## src/rtl/console_pkg.sv

```systemverilog
// Shared constants for the text console write controller: screen geometry, control
// characters, register decode and FSM state encodings.
package console_pkg;

  localparam int unsigned COLS  = 80;
  localparam int unsigned ROWS  = 60;
  localparam int unsigned CELLS = COLS * ROWS;

  localparam logic [7:0] CHAR_LF = 8'h0A;
  localparam logic [7:0] CHAR_CR = 8'h0D;
  localparam logic [7:0] CHAR_BS = 8'h08;

  localparam logic [15:0] BLANK = 16'h0020;

  // ADDR bit selecting the control register (1) over the data register (0)
  localparam int unsigned REG_SEL_BIT = 2;

  typedef logic [2:0] state_t;

  localparam state_t StIdle  = 3'd0;
  localparam state_t StPut   = 3'd1;
  localparam state_t StScrRd = 3'd2;
  localparam state_t StScrWr = 3'd3;
  localparam state_t StFill  = 3'd4;
  localparam state_t StClr   = 3'd5;
  localparam state_t StDone  = 3'd6;

endpackage

```

## src/rtl/text_console_ctrl.sv

```systemverilog
// Terminal-style write controller: turns CPU character/control writes into frame-buffer
// cell writes, owns the cursor and runs scroll/clear sequences before acknowledging.
module text_console_ctrl #(
  parameter int unsigned COLS  = console_pkg::COLS,
  parameter int unsigned ROWS  = console_pkg::ROWS,
  parameter logic [15:0] BLANK = console_pkg::BLANK
) (
  input  logic        clk,
  input  logic        reset,
  input  logic        STB,
  input  logic [31:0] ADDR,
  input  logic [31:0] DAT_I,
  output logic        ACK,
  output logic [12:0] mem_addr,
  output logic [15:0] mem_wdata,
  output logic        mem_we,
  input  logic [15:0] mem_rdata,
  output logic [6:0]  cursor_x,
  output logic [5:0]  cursor_y,
  output logic        busy
);
  import console_pkg::state_t;
  import console_pkg::StIdle;
  import console_pkg::StPut;
  import console_pkg::StScrRd;
  import console_pkg::StScrWr;
  import console_pkg::StFill;
  import console_pkg::StClr;
  import console_pkg::StDone;
  import console_pkg::CHAR_LF;
  import console_pkg::CHAR_CR;
  import console_pkg::CHAR_BS;
  import console_pkg::REG_SEL_BIT;

  localparam int unsigned Cells       = COLS * ROWS;
  localparam int unsigned ScrollCells = Cells - COLS;

  localparam logic [12:0] RowStride  = 13'(COLS);
  localparam logic [12:0] LastCell   = 13'(Cells - 1);
  localparam logic [12:0] LastScroll = 13'(ScrollCells - 1);
  localparam logic [12:0] LastFill   = 13'(COLS - 1);
  localparam logic [12:0] FillBase   = 13'(ScrollCells);
  localparam logic [6:0]  LastCol    = 7'(COLS - 1);
  localparam logic [5:0]  LastRow    = 6'(ROWS - 1);

  state_t      state_q, state_d;
  logic [6:0]  cx_q, cx_d;
  logic [5:0]  cy_q, cy_d;
  logic [12:0] cnt_q, cnt_d;
  logic [12:0] put_addr_q, put_addr_d;
  logic [15:0] put_data_q, put_data_d;
  logic        bs_q, bs_d;

  logic [7:0]  cmd_char;
  logic [6:0]  set_col;
  logic [5:0]  set_row;
  logic        unused_bits;

  assign cmd_char    = DAT_I[7:0];
  assign set_col     = DAT_I[14:8];
  assign set_row     = DAT_I[21:16];
  assign unused_bits = ^{ADDR[31:3], ADDR[1:0], DAT_I[31:22]};

  function automatic logic [12:0] cell_idx(input logic [5:0] row, input logic [6:0] col);
    return 13'(row) * RowStride + 13'(col);
  endfunction

  always_comb begin
    state_d    = state_q;
    cx_d       = cx_q;
    cy_d       = cy_q;
    cnt_d      = cnt_q;
    put_addr_d = put_addr_q;
    put_data_d = put_data_q;
    bs_d       = bs_q;

    unique case (state_q)
      StIdle: begin
        cnt_d = '0;
        if (STB) begin
          if (!ADDR[REG_SEL_BIT]) begin
            if (cmd_char == CHAR_LF) begin
              cx_d = '0;
              if (cy_q == LastRow) begin
                state_d = StScrRd;
              end else begin
                cy_d    = cy_q + 6'd1;
                state_d = StDone;
              end
            end else if (cmd_char == CHAR_CR) begin
              cx_d    = '0;
              state_d = StDone;
            end else if (cmd_char == CHAR_BS) begin
              if (cx_q == '0) begin
                state_d = StDone;
              end else begin
                put_addr_d = cell_idx(cy_q, cx_q - 7'd1);
                put_data_d = BLANK;
                bs_d       = 1'b1;
                state_d    = StPut;
              end
            end else begin
              put_addr_d = cell_idx(cy_q, cx_q);
              put_data_d = DAT_I[15:0];
              bs_d       = 1'b0;
              state_d    = StPut;
            end
          end else begin
            // Clear wins over cursor-set when both bits are written together
            if (DAT_I[0]) begin
              cx_d    = '0;
              cy_d    = '0;
              state_d = StClr;
            end else begin
              if (DAT_I[1] && set_col <= LastCol && set_row <= LastRow) begin
                cx_d = set_col;
                cy_d = set_row;
              end
              state_d = StDone;
            end
          end
        end
      end
      StPut: begin
        state_d = StDone;
        if (bs_q) begin
          cx_d = cx_q - 7'd1;
        end else if (cx_q == LastCol) begin
          cx_d = '0;
          if (cy_q == LastRow) begin
            state_d = StScrRd;
          end else begin
            cy_d = cy_q + 6'd1;
          end
        end else begin
          cx_d = cx_q + 7'd1;
        end
      end
      StScrRd: state_d = StScrWr;
      StScrWr: begin
        if (cnt_q == LastScroll) begin
          cnt_d   = '0;
          state_d = StFill;
        end else begin
          cnt_d   = cnt_q + 13'd1;
          state_d = StScrRd;
        end
      end
      StFill: begin
        if (cnt_q == LastFill) state_d = StDone;
        else cnt_d = cnt_q + 13'd1;
      end
      StClr: begin
        if (cnt_q == LastCell) state_d = StDone;
        else cnt_d = cnt_q + 13'd1;
      end
      StDone:  state_d = StIdle;
      default: state_d = StIdle;
    endcase
  end

  always_ff @(posedge clk or negedge reset) begin
    if (!reset) begin
      state_q    <= StIdle;
      cx_q       <= '0;
      cy_q       <= '0;
      cnt_q      <= '0;
      put_addr_q <= '0;
      put_data_q <= '0;
      bs_q       <= 1'b0;
    end else begin
      state_q    <= state_d;
      cx_q       <= cx_d;
      cy_q       <= cy_d;
      cnt_q      <= cnt_d;
      put_addr_q <= put_addr_d;
      put_data_q <= put_data_d;
      bs_q       <= bs_d;
    end
  end

  // Scroll reads the source a row below; its data arrives during the following write cycle
  always_comb begin
    mem_we    = 1'b0;
    mem_addr  = '0;
    mem_wdata = '0;
    unique case (state_q)
      StPut: begin
        mem_we    = 1'b1;
        mem_addr  = put_addr_q;
        mem_wdata = put_data_q;
      end
      StScrRd: mem_addr = cnt_q + RowStride;
      StScrWr: begin
        mem_we    = 1'b1;
        mem_addr  = cnt_q;
        mem_wdata = mem_rdata;
      end
      StFill: begin
        mem_we    = 1'b1;
        mem_addr  = FillBase + cnt_q;
        mem_wdata = BLANK;
      end
      StClr: begin
        mem_we    = 1'b1;
        mem_addr  = cnt_q;
        mem_wdata = BLANK;
      end
      default: ;
    endcase
  end

  assign ACK      = (state_q == StDone);
  assign busy     = (state_q != StIdle);
  assign cursor_x = cx_q;
  assign cursor_y = cy_q;

endmodule
```

## config.mk

```make
export PLATFORM = ihp-sg13g2
export DESIGN_NAME = text_console_ctrl
export DESIGN_NICKNAME = d
export VERILOG_FILES = /design/src/rtl/console_pkg.sv /design/src/rtl/text_console_ctrl.sv
export SDC_FILE = /design/constraint.sdc
export NUM_CORES = 1
export LEC_CHECK = 0
export BUFFER_PORTS_ARGS = -buffer_cell sg13g2_buf_4
export CAP_MARGIN = 20
export CORE_UTILIZATION = 56
export DETAILED_ROUTE_END_ITERATION = 8
export GPL_TIMING_DRIVEN = 0
export PLACE_DENSITY = 0.88
export SLEW_MARGIN = 20
export SYNTH_ARGS = -nofsm -noshare
export SYNTH_HDL_FRONTEND = slang
export SYNTH_SLANG_ARGS = --single-unit
```

## constraint.sdc

```tcl
create_clock -name clk -period 2.2 [get_ports clk]
set_input_delay 0.44 -clock clk [delete_from_list [all_inputs] [get_ports clk]]
set_output_delay 0.44 -clock clk [all_outputs]
set_load 0.02 [all_outputs]
```

Word-level counts from Yosys, hierarchy flattened
Cells that the tools add are included.

storage, ports and cells
  bits in registers = 59
  output and inout bits = 45
  word-level logic and storage cells = 106

cells by class
  equality and inequality tests = 25
  bitwise logic cells = 3
  reduce and logical (&&, ||, !) cells = 15
  $add $sub $neg = 8
  muxes and demuxes = 45
  $lt $le $gt $ge = 2
  multipliers = 1

operators with widths
  operator                                                                 number
  13-bit case mux with 4 select lines                                      2
  13-bit 2-to-1 mux                                                        5
  7-bit 2-to-1 mux                                                         8
  6-bit 2-to-1 mux                                                         8
  16-bit case mux with 3 select lines                                      1
  3-bit 2-to-1 mux                                                         12
  16-bit 2-to-1 mux                                                        2
  13-bit by 7-bit adder with 13-bit output                                 2
  13-bit equality test (second input constant)                             2
  8-bit by 4-bit equality test with 1-bit output (second input constant)   3
  3-bit case mux with 6 select lines                                       1
  2-bit inequality test (second input constant)                            8
  7-bit case mux with 2 select lines                                       1
  13-bit by 1-bit adder with 13-bit output (second input constant)         1
  13-bit adder (first input constant)                                      1
  13-bit by 7-bit adder with 13-bit output (second input constant)         1
  13-bit by 7-bit equality test with 1-bit output (second input constant)  1
  6-bit case mux with 2 select lines                                       1
  6-bit AND reduction                                                      2
  3-bit equality test (second input constant)                              3
  6-bit by 3-bit multiplier with 9-bit output (second input constant)      1
  4-bit inequality test (second input constant)                            2
  7-bit by 1-bit adder with 7-bit output (second input constant)           1
  7-bit equality test (second input constant)                              1
  21 further kinds                                                         29

Depth between registers and ports, before layout
  word-level depth = 8
  mapped depth = 10

Worst setup path before layout
No wires, ideal clock.

  path kind = input to register
  start = input port DAT_I[2]
  end = register put_addr_q[7]
  stages = 9
  buffers on the path = 2
  arrival = 1767 ps
  library setup time = 118 ps
  setup slack = 314 ps
  cells stage by stage = buf_1 > nor4_2 > nand4_1 > buf_4 > a221oi_1 > a21oi_1 > nor4_2 > xor2_1 > mux2_1

on the way
  longest elaborated chain between the ends = 3
  elaborated cells on any way between the ends = 8
  classes of those cells = eq/ne (4); mux (1); bitwise (2); reduce/logical (1)

RTL lines
  item                                                                             line                                                                       source
  start, declared                                                                  text_console_ctrl.sv:12                                                    input logic [31:0] DAT_I,
  8-bit by 4-bit equality test with 1-bit output, on equally long branches         text_console_ctrl.sv:93, text_console_ctrl.sv:82, text_console_ctrl.sv:90
  2-bit inequality test (no source line) / 1-bit inverter (equally long branches)  --
  6-bit AND reduction (no source line)                                             --
  end signal, assigned                                                             text_console_ctrl.sv:176                                                   put_addr_q <= put_addr_d;
  end, declared                                                                    text_console_ctrl.sv:50                                                    logic [12:0] put_addr_q, put_addr_d;

Several ways; a longest one is shown, not always the timed one.
A chain may end at the register's enable or synchronous reset.

Worst setup path in the final report
  start = register state_q[2]
  end = output port mem_addr[10]

on the way
  longest elaborated chain between the ends = 3
  elaborated cells on any way between the ends = 7
  classes of those cells = eq/ne (5); mux (1); reduce/logical (1)

RTL lines
  item                                                                                          line                      source
  start, declared                                                                               text_console_ctrl.sv:46   state_t state_q, state_d;
  start signal, assigned                                                                        text_console_ctrl.sv:164  state_q <= StIdle;
  start signal, assigned                                                                        text_console_ctrl.sv:172  state_q <= state_d;
  3-bit equality test / 3-bit by 2-bit equality test with 1-bit output (equally long branches)  text_console_ctrl.sv:187  unique case (state_q)
  2-bit OR reduction (no source line)                                                           --
  13-bit case mux with 4 select lines (*)                                                       text_console_ctrl.sv:187
  end, declared                                                                                 text_console_ctrl.sv:14   output logic [12:0] mem_addr,

Every way passes the cells marked *; elsewhere a longest branch is shown, timed or not.

==> metrics.cfg <==
[route]
finalWirelength_mm = 22.6
wl_metal3_mm = 9.12
drc_errors = 0
first_iter_violations = 675
wirelength_metal2_mm = 11.2
drt_first_pass_iters = 5
wl_per_cell_um = 27.4
ant_nets = 0
vias = 5710
viasPerCell = 6.93
wl_metal4_mm = 2.21

[pwr]
p_switching_uw = 2050
p_total_uw = 5730
seqPwrFrac = 0.381
peakVddDrop_mv = 11.0
swShare = 0.359
combPwrFrac = 0.463
power_density_nw_per_um2 = 536
clockPowerShare = 0.156
internal-power_uw = 3670
p_leak_uw = 0.341

[global_route]
antenna_found_initial = 0
first_global_vias = 5213
grt_start_max_net_pins = 17
grt_pass1_wl_mm = 35.6
grt_usage = 0.120
grt_overflow_total = 0

[status]
status = finished with violations
violations = fanout limit

[timing]
relSlewSlack = 0.871
report.final.hold_viol_count = 0
setup_ws_ps = 100
fin_setup_tns_ps = 0
worst_slew_pin_slew_ps = 325
finalCriticalPeriod_ps = 2100
fin_crit_sh = 0.954
slew_viol_final = 0
drv_fanout = 1
max_freq_mhz = 476
clock_skew_ps = 9.05
setup_violations = 0

[clock_network]
cts_sinks = 59
cts-htree-levels = 4
clockRootBuffer = buf_4
clkSlewWorstSetupHoldPaths_ps = 30
clk_latency_ps = 340
numCtsBuffers = 17
clk_path_buf_depth = 2
cts_tree = built
hold_buffers = 0

[logic_synthesis]
synth_area_um2 = 8620
synth_flop_cell = dfrbpq_1
yosysWarnings = 1
synth_seq_cells = 59
syn_inst = 671
synth_nets = 754
ys_types = 33
synth_seq_area_share = 0.335
syn_area_per_cell_um2 = 12.9

[floorplanning]
n_tap_cell = 0
io_pins = 128
die_w_um = 159
rows = 32
core_area_um2 = 14900
initial_core_util = 0.578
die_area_um2 = 25300
die_h_um = 159

[finish]
mostFrequentLayoutCells = 93 x buf_1, 90 x buf_4, 83 x o21ai_1, 61 x nor2_1, 59 x dfrbpq_1
nNetsFinal = 904
drive_gt1_frac = 0.171
regArea_um2 = 2890
mostFrequentLayoutCell = buf_1
antenna_cells = 0
multi_input_area_um2 = 4900
synthToLayoutAreaGrowth_pct = 23.9
nFillCells = 710
utilization = 0.716
stdcell_count = 824

[place]
place_inst = 805
dpl.hpwl_mm = 17.8
port_buffers = 82
dp_slack_ps = 75.7
place_congestion = 0.509

[setup_path]
cp-end-kind = output pin
critPathKind = reg2out
cp.required_ps = 1760
critPathMaxFanout = 8
arrival_ps = 1660
cp-start-kind = flip-flop

[min_path]
hp-class = in2reg

[run]
maxCapViolCount = 0

[per-layer routing]
| metal | GRT usage | up-vias | share of wire |
|---|---|---|---|
| Metal5 | 0 | - | 0.0027 |
| Metal4 | 0.00977 | 15 | 0.098 |
| Metal3 | 0.170 | 414 | 0.40 |
| Metal2 | 0.322 | 2609 | 0.50 |
| Metal1 | - | 2672 | - |
[worst paths after layout]
check	startpoint	slack (ps)	depth (start not counted)	end
worst max-delay path	state_q[2]	100	10	mem_addr[10]
worst min-delay path	DAT_I[9]	270	3	put_data_q[9]
worst max register to register	cnt_q[0]	190	10	cnt_q[10]
worst min register to register	put_data_q[9]	310	2	put_data_q[9]
max in group asynchronous	reset	1150	4	put_data_q[8]
min in group asynchronous	reset	500	2	put_addr_q[6]
[Yosys cell counts, types with 7 or more instances]
master	n	area, um^2
a22oi_1	35	380
nand3_1	37	336
o21ai_1	83	753
nor2_1	61	443
mux2_1	18	327
nor2b_1	16	145
inv_1	45	245
and2_1	20	181
a221oi_1	11	160
and3_1	7	88.9
nand2_1	56	406
nand4_1	16	174
a21oi_1	55	499
a21o_1	9	114
xnor2_1	16	232
dfrbpq_1	59	2890
nor4_1	7	76.2
nand2b_1	9	81.6
buf_1	59	428
nor3_1	18	163
[cells by family after synthesis]
group                     after synthesis  share of synthesized area
AOI/OAI and AO/OA                     194                      0.223
xor gates and xnor gates               22                     0.0370
buffers and inverters                 116                      0.100
DFF                                    59                      0.335
muxes                                  18                     0.0379
and+or+nand+nor                       262                      0.267
[worst max-delay path, cell delays in order (launching register included)]
cell and delay [ps]:
dfrbpq_1 180, nand2b_2 120, buf_8 90, o21ai_1 120, nand3_1 100, buf_4 120, a21oi_1 100, a21oi_2 70
xnor2_1 110, a221oi_1 170, buf_4 150
[layout make-up]
class,count,area share
Multi-Input combinational cell,496,0.458
Sequential cell,59,0.271
Timing Repair Buffer,135,0.152
Buffer,67,0.0567
Clock buffer,17,0.0367
Inverter,45,0.0233
Clock inverter,5,0.00255
[metrics by stage]
| stage | hold WS [ps] | area [um^2] |
|---|---|---|
| global placement | 293 | 9810 |
| global route | 243 | 10700 |
| CTS | 268 | 10700 |
| finish | 270 | 10700 |
| floorplan | 277 | 8620 |
| detailed placement | 293 | 10200 |
[state kept, by name (all words and copies together) (netlist names)]
name	count
bs_q	1
put_data_q	16
cursor_y	6
put_addr_q	13
state_q	3
cnt_q	13
cursor_x	7
[what timing repair did]
item,4_1_cts,5_1_grt
setup buffers,0,1
endpoints found under the hold margin,0,0
resized for setup,13,16
gates cloned,0,0
pin swaps,0,3
setup endpoints to repair,20,27
[power by group through the flow]
stage	Clock (uW)	Combinational [uW]	Sequential [uW]
finish	895	2650	2180
global route	950	2880	2210
CTS	899	2600	2170
detailed placement	0	2560	2180
global placement	0	2360	2170
floorplan	0	1620	2180
(Power assumes the default switching activity.)
